## config.mk

```make
export PLATFORM = asap7
export DESIGN_NAME = chip8_sprite_sequencer
export DESIGN_NICKNAME = d
export VERILOG_FILES = /design/src/rtl/chip8_pkg.sv /design/src/rtl/chip8_sprite_sequencer.sv
export SDC_FILE = /design/constraint.sdc
export NUM_CORES = 1
export LEC_CHECK = 0
export BUFFER_PORTS_ARGS = -buffer_cell BUFx2_ASAP7_75t_R
export CORE_UTILIZATION = 46
export CORNER = TC
export DETAILED_ROUTE_END_ITERATION = 8
export PLACE_DENSITY = 0.75
export SYNTH_ARGS = -nofsm -noshare
export SYNTH_HDL_FRONTEND = slang
export SYNTH_SLANG_ARGS = --single-unit
```

## constraint.sdc

```tcl
# times in ps, capacitances in fF
create_clock -name clk -period 700 [get_ports clk]
set_input_delay 140 -clock clk [delete_from_list [all_inputs] [get_ports clk]]
set_output_delay 140 -clock clk [all_outputs]
set_load 1 [all_outputs]
```

## src/rtl/chip8_pkg.sv

```systemverilog
// Shared CHIP-8 definitions used by the sprite sequencer and its neighbours.
package chip8_pkg;

    // Display geometry and memory address width
    localparam int DISP_W = 64;
    localparam int DISP_H = 32;
    localparam int ADDR_W = 12;

    // Sprite sequencer states
    typedef enum logic [1:0] {
        S_IDLE  = 2'd0,
        S_FETCH = 2'd1,
        S_DRAW  = 2'd2,
        S_DONE  = 2'd3
    } sprite_state_t;

endpackage

```

## src/rtl/chip8_sprite_sequencer.sv

```systemverilog
// DXYN sprite-draw sequencer: fetches each sprite row from memory, holds it on
// the display interface for DRAW_HOLD cycles, ORs the per-row collision flags
// and returns VF with a done pulse.
// Optional build macro CHIP8_SPRITE_CLIP_EN: rows falling below the bottom
// edge of the display are skipped instead of wrapping to the top.
module chip8_sprite_sequencer
    import chip8_pkg::*;
#(
    parameter int DRAW_HOLD = 3
) (
    input  logic              clk,
    input  logic              rst_n,
    input  logic              start,
    input  logic [7:0]        vx,
    input  logic [7:0]        vy,
    input  logic [3:0]        n,
    input  logic [ADDR_W-1:0] i_reg,
    output logic              mem_req,
    output logic [ADDR_W-1:0] mem_addr,
    input  logic              mem_ack,
    input  logic [7:0]        mem_rdata,
    output logic              draw,
    output logic [5:0]        x,
    output logic [4:0]        y,
    output logic [3:0]        row_index,
    output logic [7:0]        sprite_data,
    input  logic              collision,
    output logic              busy,
    output logic              done,
    output logic              vf_we,
    output logic [7:0]        vf_data
);

    localparam logic [3:0] HOLD_LAST = 4'(DRAW_HOLD - 1);

    sprite_state_t     state_reg;
    logic [3:0]        n_reg;
    logic [ADDR_W-1:0] i_base_reg;
    logic [3:0]        hold_cnt_reg;
    logic              coll_acc_reg;

    logic hold_last;
    logic last_row;
    logic next_row_off;
    logic coll_next;

    assign hold_last = (hold_cnt_reg == HOLD_LAST);
    assign last_row  = (row_index == (n_reg - 4'd1));
    assign coll_next = coll_acc_reg | collision;

`ifdef CHIP8_SPRITE_CLIP_EN
    // Row 0 always lands on screen because y is already reduced mod 32, so
    // only the row after the current one needs the off-screen test.
    logic [5:0] next_row_sum;
    assign next_row_sum = {1'b0, y} + {2'b0, row_index} + 6'd1;
    assign next_row_off = (next_row_sum >= 6'(DISP_H));
`else
    assign next_row_off = 1'b0;
`endif

    // Sequencer FSM with registered outputs and the row/hold counters
    always_ff @(posedge clk or negedge rst_n) begin
        if (!rst_n) begin
            state_reg    <= S_IDLE;
            n_reg        <= '0;
            i_base_reg   <= '0;
            hold_cnt_reg <= '0;
            coll_acc_reg <= 1'b0;
            mem_req      <= 1'b0;
            mem_addr     <= '0;
            draw         <= 1'b0;
            x            <= '0;
            y            <= '0;
            row_index    <= '0;
            sprite_data  <= '0;
            busy         <= 1'b0;
            done         <= 1'b0;
            vf_we        <= 1'b0;
            vf_data      <= '0;
        end else begin
            done  <= 1'b0;
            vf_we <= 1'b0;
            case (state_reg)
                S_IDLE: begin
                    if (start) begin
                        x            <= vx[5:0];
                        y            <= vy[4:0];
                        n_reg        <= n;
                        i_base_reg   <= i_reg;
                        row_index    <= '0;
                        coll_acc_reg <= 1'b0;
                        busy         <= 1'b1;
                        if (n == 4'd0) begin
                            state_reg <= S_DONE;
                            done      <= 1'b1;
                            vf_we     <= 1'b1;
                            vf_data   <= 8'd0;
                        end else begin
                            state_reg <= S_FETCH;
                            mem_req   <= 1'b1;
                            mem_addr  <= i_reg;
                        end
                    end
                end
                S_FETCH: begin
                    if (mem_ack) begin
                        sprite_data  <= mem_rdata;
                        hold_cnt_reg <= '0;
                        mem_req      <= 1'b0;
                        draw         <= 1'b1;
                        state_reg    <= S_DRAW;
                    end
                end
                S_DRAW: begin
                    if (hold_last) begin
                        draw         <= 1'b0;
                        coll_acc_reg <= coll_next;
                        if (last_row || next_row_off) begin
                            state_reg <= S_DONE;
                            done      <= 1'b1;
                            vf_we     <= 1'b1;
                            vf_data   <= {7'b0, coll_next};
                        end else begin
                            row_index <= row_index + 4'd1;
                            mem_req   <= 1'b1;
                            mem_addr  <= i_base_reg + {{(ADDR_W-4){1'b0}}, row_index}
                                         + ADDR_W'(1);
                            state_reg <= S_FETCH;
                        end
                    end else begin
                        hold_cnt_reg <= hold_cnt_reg + 4'd1;
                    end
                end
                S_DONE: begin
                    busy      <= 1'b0;
                    state_reg <= S_IDLE;
                end
                default: state_reg <= S_IDLE;
            endcase
        end
    end

endmodule

```

==> reports/results.ini, run 1 <==
[synth]
synthesis.area_um2 = 50.3
yosysTopAreaCellShare_pct = 47.4
ys_ff_latch = 63
syn_inst = 357
ys.flop_type = DFFASRHQNx1
synth_area_leader_cell = DFFASRHQNx1
synth.yosys.warnings = 1
synth.distinct_cells = 36
synth.yosys.seq_area_share_pct = 47.4
ys_top_cells_by_area = DFFASRHQNx1, AO21x1, NOR2x1
avgSynthCellArea_um2 = 0.141
synthArstFlopShare_pct = 100

[critical_path]
path_class = register to register
crit_required_ps = 742
worstPathArrival_ps = 429
endpoint_kind = register
cp_max_fo = 8
startpoint_type = register

[clock_tree]
clockBufferDepth = 2
htree_levels = 3
cts_hold_buf = 0
cts-resized-gates = 0
clkTransAtPathRegs_ps = 31
insertion_delay_ps = 63
clockRootBuffer = BUFx2
cts_tree = done
cts_buffers = 9
clock_sinks = 63
post-cts-setup-buffers = 0

[finish]
n_fill_cell = 632
layout-drive-gt1-share_pct = 31.4
fin_cells = 570
post-route-util_pct = 56.5
antenna_cells = 0
nNetsFinal = 535
ff_latch_area_um2 = 23.9
multi_input_area_um2 = 21.4
areaGrowthSynthToFinish_pct = 20.1

[run]
maxCapViolations = 0

[pwr]
clkPwrFrac_pct = 13.3
p_leak_uw = 0.0389
p_sw_uw = 195
pwr-share-seq_pct = 40.6
power_frac_comb_pct = 46.1
total_power_uw = 521
power_per_cell_area_nw_per_um2 = 8620
switching_share_pct = 37.4
p_int_uw = 326
peakVddDrop_v = 0.00335

[place]
gp_congestion = 0.512
hpwl_um = 650
port_buffers = 80
dp_cells = 554

[detailed_routing]
viasPerCell = 6.03
ant_nets = 0
dr.pass1.iters = 4
drt-initial-drc-count = 96
post_drt_wl_per_cell_um = 1.59
wl_um = 904
vias = 3436
drc_errors = 0

[timing]
tightest_slew_ps = 212
period_needed_ps = 387
finalCritPeriodShare_pct = 55.3
fin_worst_skew_ps = 6.46
rsz0062_at_grt = false
hold_ws_ps = 55.2
fin_setup_tns_ps = 0
drv_slew = 0
max_freq_ghz = 2.58
slew_headroom_pct = 33.9
setup_viol = 0
finalHoldViolCount = 0

[floorplanning]
die_area_um2 = 155
core_um2 = 107
initial_core_util_pct = 47.1
rows = 38
pin_count = 93
die_height_um = 12.5
die_x_um = 12.5

[grt]
grt_max_degree = 64
grt_pass1_wl_mm = 1.48
grt.overflow.total = 0
grt_pass1_vias = 3342
grt_usage_pct = 7.44

[hold_path]
hold_class = register to register

[status]
status = complete, no violations

[Yosys cell counts, types with 6 or more instances]
library cell and n:
NOR2x1 27, AND2x2 17, AND3x1 10, AOI21x1 6, BUFx2 20, DFFASRHQNx1 63, OA21x2 14, BUFx3 6
AO21x1 57, AOI22x1 7, OR3x1 8, INVx1 51, XOR2x2 7, NAND2x1 21
[final cells by class]
class,instances,area share [%]
Sequential cell,63,39.5
Multi-Input combinational cell,210,35.4
Timing Repair Buffer,83,10.1
Tie cell,70,5.07
Inverter,52,3.79
Tap cell,76,3.67
Clock buffer,14,2.24
Clock inverter,2,0.241
[stage by stage]
stage | instance area [um2] | setup WS, ps
4_1_cts | 60.4 | 312
6_report | 60.4 | 313
5_1_grt | 60.4 | 292
3_5_place_dp | 58.9 | 291
3_3_place_gp | 58.9 | 292
2_1_floorplan | 53.3 | 343
[per-layer routing]
layer | vias up | track usage (%) | wire length [um]
M1 | 1330 | - | -
M2 | 1859 | 16.1 | 328
M3 | 186 | 13.8 | 418
M4 | 61 | 3.35 | 91
M5 | 0 | 3.84 | 65
M6 | 0 | 0 | 0
M7 | - | 0 | 0
[cell families (layout without fill, tap and decap cells)]
logic type      after synthesis  count (layout)  share of synthesized area (%)
compound gates               99              99                           20.0
xor+xnor                     14              14                           4.55
fa+ha+maj                     4               4                           1.25
buf+inv                      82             151                           9.88
flops                        63              63                           47.4
other cells                   2              70                          0.174
simple gates                 93              93                           16.7
[placed cells by master (no fill, tap or decap), types with 3 or more instances in the layout]
cell type / Yosys / final
OR2x2: 4 / 4
OA21x2: 14 / 14
OR3x1: 8 / 8
NOR2x1: 27 / 27
XOR2x2: 7 / 7
AOI22x1: 7 / 7
XNOR2x2: 4 / 4
TIEHIx1: 1 / 63
AO21x1: 57 / 57
NAND2x1: 21 / 21
TIELOx1: 1 / 7
XNOR2x1: 3 / 3
AND2x2: 17 / 17
AOI21x1: 6 / 6
OAI21x1: 4 / 4
INVx1: 51 / 51
BUFx3: 6 / 3
DFFASRHQNx1: 63 / 63
BUFx2: 20 / 91
OA211x2: 3 / 3
AND3x1: 10 / 10
[power groups by stage]
stage / Combinational [uW] / Sequential (uW) / Clock, uW
3_5_place_dp: 242 / 215 / 0
5_1_grt: 255 / 215 / 74.3
3_3_place_gp: 239 / 214 / 0
2_1_floorplan: 212 / 204 / 0
4_1_cts: 243 / 212 / 70.8
6_report: 240 / 212 / 69.1
[path summary, 6_finish.rpt]
kind	startpoint	end	slack [ps]	cells past startpoint
max in group asynchronous	rst_n	i_base_reg[3]	527	2
worst max register to register	row_index[0]	mem_addr[11]	313	8
worst max-delay path	row_index[0]	mem_addr[11]	313	8
worst min register to register	mem_req	mem_req	55	1
worst min-delay path	mem_req	mem_req	55	1
min in group asynchronous	rst_n	sprite_data[7]	111	2
[critical path: stages (launching register included)]
cell,delay [ps]
DFFASRHQNx1,93
NAND2x1,33
FAx1,39
OA22x2,36
AO221x1,48
OR4x1,52
XOR2x2,38
NAND2x1,10
AOI22x1,16
Note: power is estimated with default switching activity, not from simulation.
==> run 2: changes to the inputs <==
--- a/config.mk
+++ b/config.mk
@@ -9,7 +9,7 @@
 export CORE_UTILIZATION = 46
 export CORNER = TC
 export DETAILED_ROUTE_END_ITERATION = 8
-export PLACE_DENSITY = 0.75
+export PLACE_DENSITY = 0.78
 export SYNTH_ARGS = -nofsm -noshare
 export SYNTH_HDL_FRONTEND = slang
 export SYNTH_SLANG_ARGS = --single-unit
==> constraint.sdc (replaced) <==
# times in ps, capacitances in fF
create_clock -name clk -period 320 [get_ports clk]
set_input_delay 64 -clock clk [delete_from_list [all_inputs] [get_ports clk]]
set_output_delay 64 -clock clk [all_outputs]
set_load 1 [all_outputs]
==> run 2 against run 1 <==
  * The flow now finishes with violations (negative setup slack)
  * Die area unchanged
  * First-iteration DRC count down 38%
  * Combinational power up 140%
  * Core utilization is 2.1 points higher
  * Global-route usage increased by 0.34 points
  * Fmax grew 19%
  * Wire length rose by 4.6%
  * Register-to-register slack worse by 320 ps
  * Sequential share of layout area decreased by 1.4 points
  * Flip-flop and latch count unchanged
  * Final cell count up 3.5%
  * Critical path type unchanged
  * Largest cell class unchanged
==> reports/results.ini, run 2 (same netlist as run 1, synthesis figures left out) <==
[status]
status = complete, but fails checks
violations = negative setup slack

[finish]
nNetsFinal = 555  ; +3.7%
design_area_um2 = 62.7  ; +3.7%
antenna_cells = 0  ; unchanged
layout-drive-gt1-share_pct = 35.0  ; +3.6 points
mostFrequentLayoutCell = BUFx2
areaGrowthSynthToFinish_pct = 24.5
n_fill_cell = 612  ; -3.2%
final_cell_mix = BUFx2, DFFASRHQNx1, TIEHIx1
post-route-util_pct = 58.6  ; +2.1 points

[timing]
tightest_slew_ps = 82.1  ; -129 ps
finalHoldViolCount = 0  ; unchanged
drv_slew = 0  ; unchanged
period_needed_ps = 325  ; -61.8 ps
worst_slack_ps = -5.14  ; -318 ps
slew_headroom_pct = 74.4  ; +40 points
fin_setup_tns_ps = -7.49  ; -7.49 ps
fin_worst_skew_ps = 5.78  ; -0.687 ps
finalCritPeriodShare_pct = 102  ; +46 points
setup_viol = 2  ; +2
rsz0062_at_grt = true
max_freq_ghz = 3.08  ; +19%

[pwr]
peakVddDrop_v = 0.00641  ; +91%
p_leak_uw = 0.0429  ; +10%
total_power_uw = 1200  ; +130%
power_per_cell_area_nw_per_um2 = 19100  ; +120%

[place]
dpl-instance-area_um2 = 60.7  ; +2.9%
hpwl_um = 709  ; +9.1%
port_buffers = 80  ; unchanged
gp_congestion = 0.540  ; +5.5%

[hold_path]
hold_class = primary input to register

[floorplanning]
die_area_um2 = 155  ; unchanged
core_um2 = 107  ; unchanged
die_x_um = 12.5  ; unchanged
initial_core_util_pct = 47.1  ; unchanged
die_height_um = 12.5  ; unchanged
rows = 38  ; unchanged
pin_count = 93  ; unchanged

[grt]
grt_usage_pct = 7.78  ; +0.34 points
grt_pass1_wl_mm = 1.55  ; +5.4%
grt_max_degree = 47  ; -27%
grt.overflow.total = 0  ; unchanged
grt_pass1_vias = 3606  ; +7.9%

[critical_path]
slowest_delay_ps = 74  ; -18 ps
startpoint_type = register
cp_max_fo = 5  ; -3
worstPathArrival_ps = 368  ; -61 ps
cp_slowest_cell = DFFASRHQNx1
path_cells = INVx2 > FAx1 > OA22x2 > AO221x2 > OR4x1 > XOR2x2 > NAND2x1 > AOI22x1
endpoint_kind = register
path_class = register to register
crit_required_ps = 363  ; -379 ps

[detailed_routing]
wl_um = 946  ; +4.6%
ant_nets = 0  ; unchanged
wl_m3_um = 455  ; +8.9%
drt-initial-drc-count = 60  ; -38%
post_drt_wl_per_cell_um = 1.60  ; +1.1%
m2_length_um = 332  ; +1.2%
drc_errors = 0  ; unchanged
routed-wl-m4_um = 96  ; +5.5%
vias = 3555  ; +3.5%
dr.pass1.iters = 4  ; unchanged
viasPerCell = 6.03  ; about the same

[clock_tree]
clockRootBuffer = BUFx2
clkTransAtPathRegs_ps = 31  ; about the same
clockBufferDepth = 2  ; unchanged
cts_tree = done
cts_buffers = 9  ; unchanged
insertion_delay_ps = 62  ; about the same
clock_sinks = 63  ; unchanged
htree_levels = 3  ; unchanged

[run]
maxCapViolations = 0  ; unchanged

[run 2: cell count changes in the layout (fill, tap and decap cells not counted), moves of 2 or more]
cell    before  now
BUFx3        3   18
BUFx6f       0    4
INVx2        1    3
BUFx10       1    3
INVx1       51   49
[run 2: path summary, 6_finish.rpt]
path                               startpoint              to  slack, ps  depth (start not counted)
worst max-delay path            i_base_reg[1]    mem_addr[11]         -5                          8
worst min-delay path                    start        n_reg[2]         16                          2
worst max register to register  i_base_reg[1]    mem_addr[11]         -5                          8
worst min register to register        mem_req         mem_req         55                          1
max in group asynchronous               rst_n            x[4]        210                          3
min in group asynchronous               rst_n  sprite_data[3]         20                          2
[run 2: final cells by class]
| class | instances | area, um2 | share of cell area (%) |
|---|---|---|---|
| Clock buffer | 15 | 1.59 | 2.53 |
| Clock inverter | 1 | 0.0729 | 0.116 |
| Inverter | 52 | 2.32 | 3.70 |
| Multi-Input combinational cell | 210 | 21.5 | 34.3 |
| Sequential cell | 63 | 23.9 | 38.1 |
| Tap cell | 76 | 2.22 | 3.53 |
| Tie cell | 70 | 3.06 | 4.88 |
| Timing Repair Buffer | 103 | 8.06 | 12.9 |
[run 2: stage by stage]
stage | hold WS (ps) | std cells | worst slack, ps
final | 16.3 | 590 | -5.14
after global routing | 9.45 | 590 | -11.7
after CTS | 2.21 | 588 | -8.46
after detailed placement | 57.2 | 571 | -19.2
after global placement | 56.6 | 571 | -12.5
after floorplan | 42.8 | 425 | -27.7
[run 2: layer usage]
metal	global-route usage, %	share of wire [%]
M3	15.6	48
M2	16.0	35
M5	3.90	6.4
M6	0	0
M4	2.98	10
M7	0	0
[run 2: power by group]
| group | switching [uW] | total [uW] | internal (uW) | leakage [uW] |
|---|---|---|---|---|
| combinational | 276 | 583 | 307 | 0.0300 |
| sequential | 83.3 | 452 | 369 | 0.0108 |
| clock | 80.9 | 166 | 84.7 | 0.00199 |
[run 2: what timing repair did]
action                     CTS  global route
setup buffers                2             1
hold buffers                 0             1
gates resized for setup      1             5
hold endpoints to repair     0             2
setup endpoints to repair    7             9
pin swaps                    6             2
[run 2: worst max-delay path: cells and delay by family (launching register included)]
kind	cells	cell delay [ps]
adder cells (fa/ha/maj)	1	29
AO/OA/AOI/OAI	3	87
XOR/XNOR	1	38
AND/OR/NAND/NOR	2	56
buffers and inverters	1	19
flip-flops	1	74
==> run 3: changes to the inputs <==
--- a/config.mk
+++ b/config.mk
@@ -10,6 +10,8 @@
 export CORNER = TC
 export DETAILED_ROUTE_END_ITERATION = 8
 export PLACE_DENSITY = 0.78
+export RECOVER_POWER = 25
+export SKIP_CTS_REPAIR_TIMING = 1
 export SYNTH_ARGS = -nofsm -noshare
 export SYNTH_HDL_FRONTEND = slang
 export SYNTH_SLANG_ARGS = --single-unit
==> run 3 against run 2 <==
  * The run still ends with negative setup slack unresolved
  * Sequential power about the same
  * Combinational power about the same
  * Hold slack about the same
  * Critical path type unchanged
  * Final area about the same
==> reports/results.ini, run 3 (same netlist as run 1, synthesis figures left out) <==
[floorplanning]
core_um2 = 107  ; unchanged
rows = 38  ; unchanged
die_x_um = 12.5  ; unchanged
die_height_um = 12.5  ; unchanged
die_area_um2 = 155  ; unchanged
pin_count = 93  ; unchanged
initial_core_util_pct = 47.1  ; unchanged

[timing]
tightest_slew_ps = 198  ; +116 ps
finalHoldViolCount = 0  ; unchanged
rsz0062_at_grt = true
worst_slack_ps = -11.5  ; -6.35 ps
finalCritPeriodShare_pct = 104  ; +2.0 points
slew_headroom_pct = 38.0  ; -36 points
setup_viol = 4  ; +2
fin_worst_skew_ps = 5.59  ; -0.186 ps
period_needed_ps = 331  ; +6.35 ps
hold_ws_ps = 16.3  ; +0.00260 ps
max_freq_ghz = 3.02  ; -1.9%
drv_slew = 0  ; unchanged

[detailed_routing]
drt-initial-drc-count = 59  ; -1.7%
viasPerCell = 6.05  ; +0.48%
vias = 3578  ; +0.65%
wl_um = 948  ; +0.21%
m2_length_um = 331  ; -0.30%
post_drt_wl_per_cell_um = 1.60  ; about the same
dr.pass1.iters = 4  ; unchanged
ant_nets = 0  ; unchanged
routed-wl-m4_um = 97  ; +1.0%
drc_errors = 0  ; unchanged
wl_m3_um = 461  ; +1.3%

[clock_tree]
clockBufferDepth = 2  ; unchanged
insertion_delay_ps = 62  ; about the same
clockRootBuffer = BUFx2
cts_tree = done
htree_levels = 3  ; unchanged
cts_buffers = 9  ; unchanged
clkTransAtPathRegs_ps = 30  ; about the same
clock_sinks = 63  ; unchanged

[hold_path]
hold_path_end = n_reg[2]
hold_class = primary input to register
hp-start = start
hold_path_depth = 2  ; unchanged

[finish]
mostFrequentLayoutCell = BUFx2
final_cell_mix = BUFx2, DFFASRHQNx1, TIEHIx1
nNetsFinal = 556  ; +0.18%
layout-drive-gt1-share_pct = 35.1  ; +0.13 points
n_fill_cell = 612  ; unchanged
antenna_cells = 0  ; unchanged
fin_cells = 591  ; +0.17%
areaGrowthSynthToFinish_pct = 24.6  ; about the same

[grt]
grt_usage_pct = 7.73  ; -0.046 points
grt_max_degree = 47  ; unchanged
grt.overflow.total = 0  ; unchanged
grt_pass1_wl_mm = 1.55  ; -0.51%
grt_pass1_vias = 3599  ; -0.19%

[critical_path]
startpoint_type = register
worst-path-buf-inv = 0  ; -1
worstRegToRegCells = 8  ; unchanged
cp_max_fo = 5  ; unchanged
worstPathArrival_ps = 375  ; +7 ps
critical_path.top_delay_family = compound AO/OA/AOI/OAI gates
path_cells = NAND2x2 > FAx1 > OA22x2 > AO221x2 > OR4x1 > XOR2x2 > NAND2x1 > AOI22x1
endpoint_kind = register
slowest_delay_ps = 74  ; about the same
crit_required_ps = 363  ; about the same
cp_slowest_cell = DFFASRHQNx1
r2r_slack_ps = -11  ; -6 ps
path_class = register to register
reg2reg_to = mem_addr[11]
r2r-start = row_index[0]

[pwr]
power_per_cell_area_nw_per_um2 = 19100  ; about the same
p_leak_uw = 0.0429  ; +0.16%
peakVddDrop_v = 0.00641  ; -0.10%
total_power_uw = 1200  ; about the same

[place]
dp_cells = 571  ; unchanged
gp_congestion = 0.540  ; unchanged
port_buffers = 80  ; unchanged
hpwl_um = 709  ; unchanged
pre_cts_ws_ps = -19.2  ; unchanged

[run]
maxCapViolations = 0  ; unchanged

[status]
status = complete, but fails checks
violations = negative setup slack

==> run 3: changes by cell type in the layout (fill, tap and decap cells not counted), sizes merged <==
cell / before / now
BUF: 118 / 119
==> run 3: layout make-up <==
type	instances	area, um2	share of cell area (%)
repair buffers	104	8.08	12.9
inverters	52	2.32	3.70
clock buffers	15	1.59	2.53
tie cells	70	3.06	4.88
flip-flops and latches	63	23.9	38.1
clock inverters	1	0.0729	0.116
well taps	76	2.22	3.53
multi-input cells	210	21.5	34.3
==> run 3: routing by layer <==
layer / vias up / part of all wire, % / track usage, %
M7: - / 0 / 0
M6: 0 / 0 / 0
M5: 0 / 6.1 / 3.90
M4: 58 / 10 / 2.98
M3: 205 / 49 / 15.4
M2: 1941 / 35 / 15.9
M1: 1374 / - / -
==> run 3: where the power goes <==
part	switching [uW]	internal [uW]
Sequential	83.5	369
Combinational	275	307
Clock	81.3	84.7
==> run 3: how the worst max path moves through the flow <==
| stage | start | to | slack [ps] | cells after the start |
|---|---|---|---|---|
| 2_1_floorplan | row_index[1] | mem_addr[11] | -28 | 9 |
| 6_report | row_index[0] | mem_addr[11] | -11 | 8 |
| 3_3_place_gp | i_base_reg[1] | mem_addr[11] | -12 | 8 |
| 3_5_place_dp | i_base_reg[1] | mem_addr[11] | -19 | 8 |
| 5_1_grt | row_index[0] | mem_addr[11] | -20 | 8 |
| 4_1_cts | i_base_reg[1] | mem_addr[11] | -21 | 8 |
==> run 3: worst reg2reg max path, stage by stage (launching register included) <==
cell and delay, ps:
DFFASRHQNx1 74, NAND2x2 20, FAx1 33, OA22x2 34
AO221x2 41, OR4x1 48, XOR2x2 38, NAND2x1 10
AOI22x1 14
==> run 3: through the flow <==
stage	util, %	area (um2)	setup TNS, ps
6_report	58.6	62.7	-31.4
5_1_grt	58.6	62.7	-66.5
4_1_cts	58.3	62.3	-55.7
3_5_place_dp	56.7	60.7	-33.2
3_3_place_gp	56.7	60.7	-18.2
2_1_floorplan	-	53.5	-59.7
